### config.mk
export PLATFORM = asap7
export DESIGN_NAME = autosym_sweep_ctrl_flat
export DESIGN_NICKNAME = d
export VERILOG_FILES = /design/src/rtl/autosym_sweep_ctrl_if.sv /design/src/rtl/autosym_sweep_ctrl.sv /design/src/flat_wrapper.sv
export SDC_FILE = /design/constraint.sdc
export NUM_CORES = 1
export LEC_CHECK = 0
export ABC_CLOCK_PERIOD_IN_PS = 450
export BUFFER_PORTS_ARGS = -buffer_cell BUFx2_ASAP7_75t_R
export CAP_MARGIN = 20
export CORE_UTILIZATION = 30
export CORNER = BC
export CTS_CLUSTER_DIAMETER = 50
export DETAILED_ROUTE_END_ITERATION = 16
export GPL_ROUTABILITY_DRIVEN = 0
export PLACE_DENSITY = 0.55
export SETUP_SLACK_MARGIN = 2.0
export SLEW_MARGIN = 40
export SYNTH_ARGS = -nofsm -noshare
export SYNTH_HDL_FRONTEND = slang
export SYNTH_SLANG_ARGS = --single-unit
### constraint.sdc
# times in ps, capacitances in fF
create_clock -name clk -period 450 [get_ports clk]
set_clock_uncertainty 15 [all_clocks]
set_input_delay 90 -clock clk [delete_from_list [all_inputs] [get_ports clk]]
set_output_delay 90 -clock clk [all_outputs]
set_load 3 [all_outputs]
### src/rtl/autosym_sweep_ctrl_if.sv
// Host/FUT-facing bundle of the autosymmetry sweep sequencer; master = host plus FUT model,
// slave = sequencer. fut_y must be combinational from fut_vec within the same cycle.
interface autosym_sweep_ctrl_if #(
    parameter int N     = 15,
    parameter int CNT_W = N + 1
);
    logic             start;
    logic [N-1:0]     alpha;
    logic             abort;
    logic [N-1:0]     fut_vec;
    logic             fut_y;
    logic             busy;
    logic             done;
    logic             is_sym;
    logic [N-1:0]     fail_vec;
    logic [CNT_W-1:0] onset_cnt;

    modport master (
        output start, alpha, abort, fut_y,
        input  fut_vec, busy, done, is_sym, fail_vec, onset_cnt
    );

    modport slave (
        input  start, alpha, abort, fut_y,
        output fut_vec, busy, done, is_sym, fail_vec, onset_cnt
    );
endinterface

### src/rtl/autosym_sweep_ctrl.sv
// Sweeps every x, evaluating f(x) then f(x^alpha) on one shared FUT, to decide whether alpha is an autosymmetry of f.
// Full sweep takes 2*2^N cycles; done follows 2*2^N+1 cycles after start, earlier on the first mismatch.
module autosym_sweep_ctrl #(
    parameter int N     = 15,
    parameter int CNT_W = N + 1
) (
    input  logic                 clk,
    input  logic                 rst,
    autosym_sweep_ctrl_if.slave  sw
);

    typedef enum logic [1:0] {IDLE, EVAL_A, EVAL_B, FIN} state_t;

    state_t           state_q, state_d;
    logic [N-1:0]     x_q, x_d;
    logic [N-1:0]     alpha_q, alpha_d;
    logic             fa_q, fa_d;
    logic [CNT_W-1:0] onset_cnt_q, onset_cnt_d;
    logic [N-1:0]     fail_vec_q, fail_vec_d;
    logic             is_sym_q, is_sym_d;

    logic mismatch;
    logic last_x;

    assign mismatch = (sw.fut_y != fa_q);
    assign last_x   = (x_q == {N{1'b1}});

    always_ff @(posedge clk) begin
        if (rst) begin
            state_q     <= IDLE;
            x_q         <= '0;
            alpha_q     <= '0;
            fa_q        <= 1'b0;
            onset_cnt_q <= '0;
            fail_vec_q  <= '0;
            is_sym_q    <= 1'b0;
        end else begin
            state_q     <= state_d;
            x_q         <= x_d;
            alpha_q     <= alpha_d;
            fa_q        <= fa_d;
            onset_cnt_q <= onset_cnt_d;
            fail_vec_q  <= fail_vec_d;
            is_sym_q    <= is_sym_d;
        end
    end

    always_comb begin
        state_d     = state_q;
        x_d         = x_q;
        alpha_d     = alpha_q;
        fa_d        = fa_q;
        onset_cnt_d = onset_cnt_q;
        fail_vec_d  = fail_vec_q;
        is_sym_d    = is_sym_q;
        // Abort freezes every result register so the partial sweep stays observable.
        if (sw.abort) begin
            state_d = IDLE;
        end else begin
            unique case (state_q)
                IDLE: begin
                    if (sw.start) begin
                        state_d     = EVAL_A;
                        alpha_d     = sw.alpha;
                        x_d         = '0;
                        onset_cnt_d = '0;
                        fail_vec_d  = '0;
                        is_sym_d    = 1'b0;
                    end
                end
                EVAL_A: begin
                    state_d = EVAL_B;
                    fa_d    = sw.fut_y;
                    if (sw.fut_y) begin
                        onset_cnt_d = onset_cnt_q + CNT_W'(1);
                    end
                end
                EVAL_B: begin
                    if (mismatch) begin
                        state_d    = FIN;
                        fail_vec_d = x_q;
                        is_sym_d   = 1'b0;
                    end else if (last_x) begin
                        state_d  = FIN;
                        is_sym_d = 1'b1;
                    end else begin
                        state_d = EVAL_A;
                        x_d     = x_q + N'(1);
                    end
                end
                FIN: state_d = IDLE;
                default: state_d = IDLE;
            endcase
        end
    end

    always_comb begin
        sw.fut_vec   = '0;
        sw.busy      = 1'b0;
        sw.done      = 1'b0;
        sw.is_sym    = is_sym_q;
        sw.fail_vec  = fail_vec_q;
        sw.onset_cnt = onset_cnt_q;
        unique case (state_q)
            EVAL_A: begin
                sw.fut_vec = x_q;
                sw.busy    = 1'b1;
            end
            EVAL_B: begin
                sw.fut_vec = x_q ^ alpha_q;
                sw.busy    = 1'b1;
            end
            FIN:     sw.done = !sw.abort;
            default: sw.fut_vec = '0;
        endcase
    end

endmodule

### src/flat_wrapper.sv
// flat-port wrapper written by rule: the top's interface ports become plain ports
module autosym_sweep_ctrl_flat 
#(
    parameter int N     = 15,
    parameter int CNT_W = N + 1
)
  (clk, rst, sw_start, sw_alpha, sw_abort, sw_fut_y, sw_fut_vec, sw_busy, sw_done, sw_is_sym, sw_fail_vec, sw_onset_cnt);
  autosym_sweep_ctrl_if #(.N(N), .CNT_W(CNT_W)) sw_i ();
  input  logic clk;
  input  logic rst;
  input wire logic [$bits(sw_i.start)-1:0] sw_start;
  input wire logic [$bits(sw_i.alpha)-1:0] sw_alpha;
  input wire logic [$bits(sw_i.abort)-1:0] sw_abort;
  input wire logic [$bits(sw_i.fut_y)-1:0] sw_fut_y;
  output wire logic [$bits(sw_i.fut_vec)-1:0] sw_fut_vec;
  output wire logic [$bits(sw_i.busy)-1:0] sw_busy;
  output wire logic [$bits(sw_i.done)-1:0] sw_done;
  output wire logic [$bits(sw_i.is_sym)-1:0] sw_is_sym;
  output wire logic [$bits(sw_i.fail_vec)-1:0] sw_fail_vec;
  output wire logic [$bits(sw_i.onset_cnt)-1:0] sw_onset_cnt;
  assign sw_i.start = sw_start;
  assign sw_i.alpha = sw_alpha;
  assign sw_i.abort = sw_abort;
  assign sw_i.fut_y = sw_fut_y;
  assign sw_fut_vec = sw_i.fut_vec;
  assign sw_busy = sw_i.busy;
  assign sw_done = sw_i.done;
  assign sw_is_sym = sw_i.is_sym;
  assign sw_fail_vec = sw_i.fail_vec;
  assign sw_onset_cnt = sw_i.onset_cnt;
  autosym_sweep_ctrl #(.N(N), .CNT_W(CNT_W)) u_core (.clk(clk), .rst(rst), .sw(sw_i));
endmodule
# Yosys cells after proc, flatten, opt, wreduce, memory -nomap -nowiden

Cells that the tools add are included.

Bitwise logic cells: 2
Reductions and logical operators: 12
Add/subtract/negate cells: 2
Equality and inequality tests: 11
Mux-type cells: 20

Operators with widths:

| operator              | count |
|---|---|
| $pmux 15 s2           | 3 |
| $mux 15               | 4 |
| $mux 16               | 2 |
| $pmux 16 s2           | 1 |
| $add 16x1->16 const B | 1 |
| $add 15x1->15 const B | 1 |
| $eq 15x15->1 const B  | 1 |
| $xor 15x15->15        | 1 |
| $reduce_and 4->1      | 3 |
| $ne 2x2->1 const B    | 4 |
| $pmux 2 s4            | 1 |
| $mux 2                | 3 |
| $mux 1                | 5 |
| $reduce_and 5->1      | 1 |
| $eq 2x2->1 const B    | 2 |
| $reduce_bool 2->1     | 2 |
| $reduce_or 2->1       | 2 |
| $ne 3x1->1 const B    | 1 |
| $reduce_and 3->1      | 1 |
| $eq 2x1->1 const B    | 1 |
| $logic_not 2->1       | 1 |
| $ne 2x1->1 const B    | 1 |
| $pmux 1 s2            | 1 |
| $reduce_and 2->1      | 1 |
| 3 further kinds       | 3 |

Bits in registers: 65

# Logic depth before layout (Yosys ltp)

Gate-level depths: netlist (run 1).

Word-level depth: 4
Gate-level depth with buffers: 8
Mapped depth without buffers: 5

# Worst setup path after synthesis (run 1)

Ideal clock, no wire load.

Kind: register to output
Start: register u_core.state_q[1]
End: output sw_fut_vec[3]
Arrival time: 167.7 ps
Stages on the path, launching flop included: 8
Path buffers: 3
Slack: 177.3 ps
Required time: 345.0 ps
Cells stage by stage: DFFHQNx1 > BUFx6f > INVx1 > AND2x2 > BUFx2 > BUFx2 > AO21x1 > OA21x2

Longest elaborated chain between the ends: 2
Elaborated cells on any way between the ends: 3
Those cells by class: 2 x eq/ne; 1 x mux

Ends and longest elaborated chain:

| item                                     | RTL line                  | RTL |
|---|---|---|
| from (decl)                              | autosym_sweep_ctrl.sv:14  | `state_t state_q, state_d;` |
| from (signal assigned)                   | autosym_sweep_ctrl.sv:38  | `state_q <= state_d;` |
| $eq 2x2->1 or $eq 2x1->1 (tied branches) | autosym_sweep_ctrl.sv:104 | `unique case (state_q)` |
| $pmux 15 s2 *                            | autosym_sweep_ctrl.sv:104 |  |
| to (decl)                                | flat_wrapper.sv:15        | `output wire logic [$bits(sw_i.fut_vec)-1:0] sw_fut_vec;` |

Every way passes the cells marked *; elsewhere a longest branch is shown, timed or not.

# Worst setup path in the final report (run 1)

Start: register u_core.state_q[1]
End: output sw_fut_vec[5]

Same word-level chain as after synthesis.

==> results by group, run 1 <==
Run status
  • Outcome: completed

Power and ir drop
  • Fraction of power consumed by combinational cells: 9.9%
  • Leakage: 36.8 nW
  • Pwr Density: 7280 mW/mm²
  • Peak supply drop: 1.78 mV
  • Tot Pwr: 0.424 mW
  • NetSw: 0.106 mW
  • Power share of the clock group: 36.4%
  • Sw frac: 25.1%
  • Sequential power share: 53.7%
  • Internal cell power: 0.317 mW

Global route
  • Number of global-route vias before repair: 3,451
  • First-pass GRT wire length: 1730 µm
  • Gr ovfl total: 0
  • GRT Total Usage: 5.93%
  • Largest net degree at the start of global routing: 36

Route
  • Wire length per cell: 1.95 µm
  • Total wire length: 1110 µm
  • Post-DRT Antenna Nets: 0
  • WL M2: 476 µm
  • Via/cell ratio: 6.80
  • DRC: 0
  • Initial detailed-routing violation count: 74
  • WL M3: 512 µm
  • Via count: 3,860
  • M4 WL: 76 µm
  • Detailed Routing Iterations Pass 1: 4

Die
  • Num ports: 69
  • Initial Utilization: 30.4%
  • Die footprint: 227 µm²
  • Die X: 15.1 µm
  • Row count: 48
  • Die height: 15.1 µm
  • Core area: 169 µm²

Placement
  • DP HPWL: 821 µm
  • Port bufs: 68

Setup path
  • Critical path class: reg2out
  • Crit path capture type: primary output
  • Crit start category: register
  • CP top delay family: flip-flops
  • CP max FO: 30
  • Crit-path slowest cell: DFFHQNx1
  • CP required: 345 ps
  • Critical Path AT: 242 ps
  • CP max stage delay: 60 ps
  • Crit-path cells: INVx1 -> AND2x2 -> AO21x1 -> OA21x2 -> BUFx2
  • Worst Path Buf+Inv: 2

Synth
  • Syn Nets: 434
  • Synth Flop Type: DFFHQNx1
  • Leading post-synthesis cells by instance count: DFFHQNx1 (65), INVx1 (59), AND3x1 (35), NAND2x1 (28)
  • Seq/Total Area, Yosys: 37.0%
  • Cell count after synthesis: 414
  • Netlist cell types: 33
  • Synth area leaders: DFFHQNx1 (37%), AND3x1 (6.0%), INVx1 (5.0%)
  • Post-Syn Area: 51.2 µm²
  • Yosys top cell area share: 37.0%
  • Avg Cell Area, Syn: 0.124 µm²
  • FFs w/ async S/R, synth: 0%
  • Synth warnings: 1
  • Post-synthesis register bit count: 65
  • Synth area leader: DFFHQNx1
  • Top-count cell post-synth: DFFHQNx1

Finish
  • Footprint of the multi-input gates: 26.8 µm²
  • Area growth syn-to-layout: 13.5%
  • Antenna Cells: 0
  • Number of fill cells: 835
  • # nets final: 488
  • Sequential cell area: 19.0 µm²
  • Share of layout cells above drive strength 1: 36.2%

Timing
  • Setup TNS: 0 ps
  • # setup viols final: 0
  • Tmin final: 347 ps
  • Hold Vio Cnt, Final: 0
  • Unrepaired setup endpoints after global routing: false
  • Period Utilization, post-route: 77.1%
  • Worst Tran Pin Value: 120 ps
  • Slew Limit Fails: 0
  • Worst rel slew slack: 62.4%
  • Fmax: 2.88 GHz

Hold path
  • Hold Path Class: reg2reg

CTS
  • CTS clk-pin slew, worst paths: 15 ps
  • CTS buffer count: 9
  • Post-CTS setup buffer count: 0
  • Post_cts resized: 0
  • Longest Clk Path Bufs: 2
  • Worst-skew pair later-pin latency: 46 ps
  • CTS Root Cell: BUFx4
  • TritonCTS clock tree: built
  • Hold Buf Count CTS: 0
  • CTS H-Tree Depth: 3
  • Sink Count: 65

Job
  • MaxCap Viol Count: 0
-- logic make-up after synthesis --
group	Yosys count	share of synthesized area (%)
flops	65	37.0
xor+xnor	11	3.44
simple gates	141	25.2
buf+inv	88	10.6
compound gates	109	23.7
-- cells in the final DEF (no fill, tap or decap), types with 9 or more instances in the layout --
master    count
OAI21x1      20
AO21x1       22
AND3x1       35
OA211x2      21
INVx1        59
BUFx2        70
OR3x1        19
AND2x2       20
NAND2x1      28
BUFx4         9
NOR2x1       10
OA21x2       22
DFFHQNx1     65
-- layer usage --
metal / vias to the layer above / global-route usage, % / share of wire (%)
M7: - / 0 / 0
M2: 2057 / 14.2 / 43
M5: 0 / 2.46 / 4.0
M6: 0 / 0 / 0
M3: 214 / 10.7 / 46
M4: 59 / 1.69 / 6.9
M1: 1530 / - / -
-- final timing paths --
| path | start | endpoint | slack, ps | cells after the start |
|---|---|---|---|---|
| max | u_core.state_q[1] | sw_fut_vec[5] | 103 | 5 |
| min | u_core.sw.is_sym | u_core.sw.is_sym | 31 | 2 |
| max reg2reg | u_core.state_q[1] | u_core.alpha_q[1] | 169 | 7 |
| min reg2reg | u_core.sw.is_sym | u_core.sw.is_sym | 31 | 2 |
-- tightest hold or removal path, stage by stage, from the launching register on --
cell and delay, ps:
DFFHQNx1 40, OAI21x1 7, AND3x1 12
-- through the flow --
step	setup WS [ps]	hold slack [ps]	area [µm²]	cells	utilization [%]
after floorplan	177	29.1	51.2	414	-
after global placement	137	30.7	56.3	551	33.4
after detailed placement	133	31.1	56.3	551	33.4
after CTS	101	31.4	57.9	566	34.3
after global routing	91.3	33.3	58.2	568	34.5
final	103	30.9	58.2	568	34.5
-- power by group through the flow --
stage,clock (mW),sequential [mW],combinational (mW)
after floorplan,0,0.234,0.0381
after global placement,0,0.235,0.0410
after detailed placement,0,0.235,0.0415
after CTS,0.158,0.227,0.0417
after global routing,0.165,0.227,0.0442
final,0.154,0.227,0.0419
-- registers in the layout, indices dropped and copies added, names as in the netlist --
register             count
u_core.sw.fail_vec      15
u_core.sw.is_sym         1
u_core.fa_q              1
u_core.alpha_q          15
u_core.x_q              15
u_core.sw.onset_cnt     16
u_core.state_q           2
-- cell type report --
| cell class | instances | area share [%] |
|---|---|---|
| well taps | 96 | 4.81 |
| multi-input cells | 261 | 46.2 |
| clock buffers | 13 | 2.43 |
| repair buffers | 72 | 9.33 |
| inverters | 59 | 4.44 |
| clock inverters | 2 | 0.251 |
| flip-flops and latches | 65 | 32.6 |
Note: power is estimated with default switching activity, not from simulation.
==> run 2, diff against run 1 <==
--- a/config.mk
+++ b/config.mk
@@ -5,7 +5,7 @@
 export SDC_FILE = /design/constraint.sdc
 export NUM_CORES = 1
 export LEC_CHECK = 0
-export ABC_CLOCK_PERIOD_IN_PS = 450
+export ABC_CLOCK_PERIOD_IN_PS = 310
 export BUFFER_PORTS_ARGS = -buffer_cell BUFx2_ASAP7_75t_R
 export CAP_MARGIN = 20
 export CORE_UTILIZATION = 30
@@ -13,7 +13,7 @@
 export CTS_CLUSTER_DIAMETER = 50
 export DETAILED_ROUTE_END_ITERATION = 16
 export GPL_ROUTABILITY_DRIVEN = 0
-export PLACE_DENSITY = 0.55
+export PLACE_DENSITY = 0.56
 export SETUP_SLACK_MARGIN = 2.0
 export SLEW_MARGIN = 40
 export SYNTH_ARGS = -nofsm -noshare
==> constraint.sdc (replaced) <==
# times in ps, capacitances in fF
create_clock -name clk -period 310 [get_ports clk]
set_clock_uncertainty 15 [all_clocks]
set_input_delay 62 -clock clk [delete_from_list [all_inputs] [get_ports clk]]
set_output_delay 62 -clock clk [all_outputs]
set_load 3 [all_outputs]
==> run 2 against run 1 <==
Effect of this change: die area unchanged; non-clock buffer count up 4; sequential power up 45%; sequential share of layout area down 0.55 points; cell count up 0.88%; critical path type unchanged; hold slack worse by 15 ps; via count down 3.0%; wire length down 3.0%.
==> results by group, run 2 (synthesis gave the netlist of run 1 again) <==
Power and ir drop
  • Fraction of power consumed by combinational cells: 8.6% (-1.3 points)
  • Leakage: 38.0 nW (+3.3%)
  • Power share of the clock group: 44.3% (+7.9 points)
  • Peak supply drop: 3.24 mV (+82%)
  • Internal cell power: 0.538 mW (+69%)
  • NetSw: 0.161 mW (+52%)
  • Sequential power share: 47.2% (-6.5 points)
  • Sw frac: 23.1% (-2.0 points)
  • Pwr Density: 11,800 mW/mm² (+62%)

Finish
  • Sequential cell area: 19.0 µm² (unchanged)
  • Share of layout cells above drive strength 1: 36.9% (+0.67 points)
  • Util after Layout: 35.1% (+0.59 points)
  • Most frequent cells in the layout: BUFx2 (70), DFFHQNx1 (65), INVx1 (59)
  • Max reg flops: 16 (unchanged)
  • Area growth syn-to-layout: 15.5%
  • Number of fill cells: 829 (-0.72%)
  • Commonest non-fill, non-tap cell in the layout: BUFx2
  • Footprint of the multi-input gates: 26.8 µm² (unchanged)
  • Post-route cell area: 59.2 µm² (+1.7%)
  • Layout Cells excl Fill: 573 (+0.88%)
  • Antenna Cells: 0 (unchanged)
  • # nets final: 492 (+0.82%)

Die
  • Die footprint: 227 µm² (unchanged)
  • Die height: 15.1 µm (unchanged)
  • Row count: 48 (unchanged)
  • Die X: 15.1 µm (unchanged)
  • Num ports: 69 (unchanged)
  • Core area: 169 µm² (unchanged)
  • Initial Utilization: 30.4% (unchanged)

Route
  • Detailed Routing Iterations Pass 1: 4 (unchanged)
  • DRC: 0 (unchanged)
  • Initial detailed-routing violation count: 111 (+50%)
  • Wire length per cell: 1.88 µm (-3.8%)
  • Via/cell ratio: 6.53 (-3.9%)
  • Total wire length: 1080 µm (-3.0%)
  • Via count: 3,743 (-3.0%)
  • Post-DRT Antenna Nets: 0 (unchanged)

CTS
  • Hold Buf Count CTS: 0 (unchanged)
  • CTS Root Cell: BUFx4
  • TritonCTS clock tree: built
  • CTS clk-pin slew, worst paths: 16 ps (about the same)
  • Sink Count: 65 (unchanged)
  • Post-CTS setup buffer count: 0 (unchanged)
  • CTS buffer count: 9 (unchanged)
  • Post_cts resized: 0 (unchanged)
  • CTS H-Tree Depth: 3 (unchanged)
  • Longest Clk Path Bufs: 2 (unchanged)
  • Worst-skew pair later-pin latency: 47 ps (about the same)

Setup path
  • R2r startpoint: u_core.x_q[3]
  • Crit path capture type: primary output
  • Cell count of the worst reg-to-reg path: 6 (-1)
  • Critical Path AT: 220 ps (-22 ps)
  • Crit-path slowest cell: DFFHQNx1
  • Crit start category: register
  • CP required: 233 ps (-112 ps)
  • Critical path class: reg2out
  • CP max stage delay: 51 ps (-9 ps)
  • R2r setup slk: 43 ps (-126 ps)
  • R2R Path End: u_core.x_q[4]
  • Worst Path Buf+Inv: 2 (unchanged)
  • CP top delay family: flip-flops
  • CP max FO: 15 (-50%)
  • Crit-path cells: INVx1 -> AND2x2 -> AO21x1 -> OA21x2 -> BUFx2

Hold path
  • Worst hold path depth: 2 (unchanged)
  • Hold path start: rst
  • Hold Path Class: in2reg
  • Hold endpoint: u_core.sw.fail_vec[1]

Timing
  • Period Utilization, post-route: 95.7%
  • Final WS setup: 13.2 ps (-89.6 ps)
  • Fmax: 3.37 GHz
  • # setup viols final: 0 (unchanged)
  • Worst rel slew slack: 63.0% (+0.53 points)
  • Worst Tran Pin Value: 119 ps (-1.69 ps)
  • Hold Vio Cnt, Final: 0 (unchanged)
  • Setup TNS: 0 ps (unchanged)
  • Unrepaired setup endpoints after global routing: false
  • Tmin final: 297 ps
  • Slew Limit Fails: 0 (unchanged)

Placement
  • Placed cells: 557 (+1.1%)
  • Worst Setup Slack post-DPL: 36.3 ps (-96.4 ps)
  • Placed instance area: 56.8 µm² (+0.93%)
  • DP HPWL: 807 µm (-1.6%)
  • Port bufs: 68 (unchanged)

Job
  • MaxCap Viol Count: 0 (unchanged)

Global route
  • Gr ovfl total: 0 (unchanged)
  • First-pass GRT wire length: 1720 µm (-0.58%)
  • Number of global-route vias before repair: 3,422 (-0.84%)
  • Largest net degree at the start of global routing: 51 (+42%)
  • GRT Total Usage: 5.86% (-0.078 points)

Run status
  • Outcome: completed
-- run 2: cell count changes in the layout (fill, tap and decap cells not counted), sizes merged --
cell and change:
BUF +5
-- run 2: per-stage QoR --
stage	hold slack, ps	power, mW
floorplan	29.1	0.396
global placement	30.6	0.401
detailed placement	31.8	0.401
CTS	15.1	0.703
global route	14.2	0.716
finish	15.8	0.699
-- run 2: area by class of cell --
cell class | count | area share (%)
clock inverter | 2 | 0.246
multi-input combinational | 261 | 45.4
inverter | 59 | 4.36
sequential | 65 | 32.0
clock buffer | 14 | 3.67
timing repair buffer | 76 | 9.56
tap | 96 | 4.73
-- run 2: power by group through the flow --
stage          clock [mW]  sequential, mW  combinational (mW)
3_5_place_dp            0           0.341              0.0598
2_1_floorplan           0           0.340              0.0552
6_report            0.309           0.330              0.0598
4_1_cts             0.313           0.330              0.0600
5_1_grt             0.323           0.330              0.0630
3_3_place_gp            0           0.341              0.0596
-- run 2: worst max path at each step --
stage / from / end / depth (start not counted) / slack (ps)
detailed placement: sw_abort / u_core.x_q[4] / 7 / 36
global route: u_core.state_q[0] / sw_fut_vec[8] / 5 / 6
global placement: sw_abort / u_core.x_q[4] / 7 / 39
finish: u_core.state_q[0] / sw_fut_vec[9] / 5 / 13
CTS: u_core.state_q[0] / sw_fut_vec[8] / 5 / 13
floorplan: u_core.state_q[1] / sw_fut_vec[3] / 7 / 65
-- run 2: metal layers --
layer / up-vias / routed length (µm) / GRT usage [%]
M1: 1539 / - / -
M2: 1962 / 481 / 14.3
M3: 187 / 480 / 10.4
M4: 55 / 66 / 1.76
M5: 0 / 48 / 2.26
M6: 0 / 0 / 0
M7: - / 0 / 0
-- run 2: worst register-to-register path: stages (launching register included) --
cell and delay, ps:
DFFHQNx1 52, OR5x1 42, OR4x2 41, OA211x2 46, BUFx3 34, OAI21x1 9, AND3x1 20
==> run 3, diff against run 2 <==
--- a/config.mk
+++ b/config.mk
@@ -5,7 +5,7 @@
 export SDC_FILE = /design/constraint.sdc
 export NUM_CORES = 1
 export LEC_CHECK = 0
-export ABC_CLOCK_PERIOD_IN_PS = 310
+export ABC_CLOCK_PERIOD_IN_PS = 360
 export BUFFER_PORTS_ARGS = -buffer_cell BUFx2_ASAP7_75t_R
 export CAP_MARGIN = 20
 export CORE_UTILIZATION = 30
@@ -13,7 +13,8 @@
 export CTS_CLUSTER_DIAMETER = 50
 export DETAILED_ROUTE_END_ITERATION = 16
 export GPL_ROUTABILITY_DRIVEN = 0
-export PLACE_DENSITY = 0.56
+export PLACE_DENSITY = 0.55
+export RECOVER_POWER = 50
 export SETUP_SLACK_MARGIN = 2.0
 export SLEW_MARGIN = 40
 export SYNTH_ARGS = -nofsm -noshare
==> constraint.sdc (replaced) <==
# times in ps, capacitances in fF
create_clock -name clk -period 360 [get_ports clk]
set_clock_uncertainty 15 [all_clocks]
set_input_delay 72 -clock clk [delete_from_list [all_inputs] [get_ports clk]]
set_output_delay 72 -clock clk [all_outputs]
set_load 3 [all_outputs]
==> run 3 against run 2 <==
Effect of this change: setup slack improved by 12 ps; critical path depth did not move; sequential power fell by 14%; critical path type unchanged.
==> results by group, run 3 (synthesis gave the netlist of run 1 again) <==
Route
  • Total wire length: 1070 µm (-0.28%)
  • Detailed Routing Iterations Pass 1: 3 (-1)
  • Initial detailed-routing violation count: 100 (-9.9%)
  • DRC: 0 (unchanged)
  • Wire length per cell: 1.89 µm (+0.42%)
  • Post-DRT Antenna Nets: 0 (unchanged)
  • Via count: 3,814 (+1.9%)
  • Via/cell ratio: 6.70 (+2.6%)

CTS
  • Longest Clk Path Bufs: 2 (unchanged)
  • Post_cts resized: 0 (unchanged)
  • Worst-skew pair later-pin latency: 47 ps (about the same)
  • Sink Count: 65 (unchanged)
  • CTS H-Tree Depth: 3 (unchanged)
  • Post-CTS setup buffer count: 0 (unchanged)
  • TritonCTS clock tree: built
  • CTS buffer count: 9 (unchanged)
  • CTS Root Cell: BUFx4
  • Hold Buf Count CTS: 0 (unchanged)
  • CTS clk-pin slew, worst paths: 17 ps (about the same)

Global route
  • GR M2 Demand/Resource: 13.9% (-0.35 points)
  • First-pass GRT wire length: 1700 µm (-0.93%)
  • Global Route M4 Usage: 2.07% (+0.31 points)
  • Largest net degree at the start of global routing: 33 (-35%)
  • Number of global-route vias before repair: 3,401 (-0.61%)
  • Gr ovfl total: 0 (unchanged)
  • Routing usage on M3: 10.4% (-0.067 points)
  • Busiest grt layer: M2
  • GRT Total Usage: 5.79% (-0.062 points)

Die
  • Initial Utilization: 30.4% (unchanged)
  • Core area: 169 µm² (unchanged)
  • Die footprint: 227 µm² (unchanged)
  • Num ports: 69 (unchanged)
  • Die height: 15.1 µm (unchanged)
  • Die X: 15.1 µm (unchanged)
  • Row count: 48 (unchanged)

Placement
  • Placed cells: 553 (-0.72%)
  • Worst Setup Slack post-DPL: 74.7 ps (+38.4 ps)
  • Placed instance area: 56.5 µm² (-0.62%)
  • Port bufs: 68 (unchanged)
  • DP HPWL: 806 µm (-0.17%)

Finish
  • # nets final: 488 (-0.81%)
  • Most frequent cells in the layout: BUFx2 (68), DFFHQNx1 (65), INVx1 (59)
  • Post-route cell area: 58.9 µm² (-0.39%)
  • Share of layout cells above drive strength 1: 36.2% (-0.75 points)
  • Layout Cells excl Fill: 569 (-0.70%)
  • Max reg flops: 16 (unchanged)
  • Commonest non-fill, non-tap cell in the layout: BUFx2
  • Util after Layout: 34.9% (-0.14 points)
  • Number of fill cells: 855 (+3.1%)
  • Antenna Cells: 0 (unchanged)
  • Area growth syn-to-layout: 15.0%

Timing
  • Slew Limit Fails: 0 (unchanged)
  • Period Utilization, post-route: 93.1%
  • Unrepaired setup endpoints after global routing: false
  • Hold slack final: 25.6 ps (+9.79 ps)
  • Worst Tran Pin Value: 121 ps (+2.29 ps)
  • Worst rel slew slack: 62.2% (-0.72 points)
  • Hold Vio Cnt, Final: 0 (unchanged)
  • Tmin final: 335 ps
  • Final WS setup: 24.8 ps (+11.6 ps)
  • Setup TNS: 0 ps (unchanged)
  • # setup viols final: 0 (unchanged)
  • Fmax: 2.98 GHz

Setup path
  • Critical path class: reg2out
  • CP max FO: 30 (+15)
  • Crit start category: register
  • Critical Path AT: 248 ps (+28 ps)
  • Crit path capture type: primary output
  • CP required: 273 ps (+40 ps)

Power and ir drop
  • Tot Pwr: 0.614 mW (-12%)
  • Peak supply drop: 3.03 mV (-6.5%)
  • Leakage: 37.5 nW (-1.4%)
  • Pwr Density: 10,400 mW/mm² (-12%)

Job
  • MaxCap Viol Count: 0 (unchanged)

Run status
  • Outcome: completed

Hold path
  • Hold Path Class: in2reg
[run 3: cell count changes in the layout (fill, tap and decap cells not counted), sizes merged]
cell	before	now
BUF	90	87
INV	61	60
[run 3: layout make-up]
| cell class | count | area [µm²] | area share, % |
|---|---|---|---|
| multi-input combinational | 261 | 26.8 | 45.5 |
| clock buffer | 15 | 2.38 | 4.03 |
| clock inverter | 1 | 0.0729 | 0.124 |
| inverter | 59 | 2.58 | 4.38 |
| tap | 96 | 2.80 | 4.75 |
| sequential | 65 | 19.0 | 32.2 |
| timing repair buffer | 72 | 5.31 | 9.01 |
[run 3: worst paths after layout]
| path | from | end | slack (ps) | cells after the start |
|---|---|---|---|---|
| min | rst | u_core.sw.fail_vec[7] | 26 | 2 |
| min reg2reg | u_core.sw.is_sym | u_core.sw.is_sym | 31 | 2 |
| max | u_core.state_q[1] | sw_fut_vec[8] | 25 | 5 |
| max reg2reg | u_core.x_q[0] | u_core.x_q[6] | 87 | 5 |
[run 3: critical path, cell delays in order, from the launching register on]
cell and delay (ps):
DFFHQNx1 60, INVx1 25, AND2x2 46, AO21x1 26
OA21x2 17, BUFx2 17
[run 3: layer usage]
metal / up-vias / share of wire, % / wire length, µm
M1: 1531 / - / -
M2: 2055 / 45 / 478
M3: 170 / 45 / 478
M4: 58 / 6.5 / 70
M5: 0 / 4.3 / 46
M6: 0 / 0 / 0
M7: - / 0 / 0
[run 3: where the power goes]
group | internal, mW | switching, mW | leakage [nW]
Combinational | 0.0230 | 0.0282 | 24.6
Clock | 0.173 | 0.106 | 2.14
Sequential | 0.278 | 0.00568 | 10.7
Total | 0.474 | 0.140 | 37.5
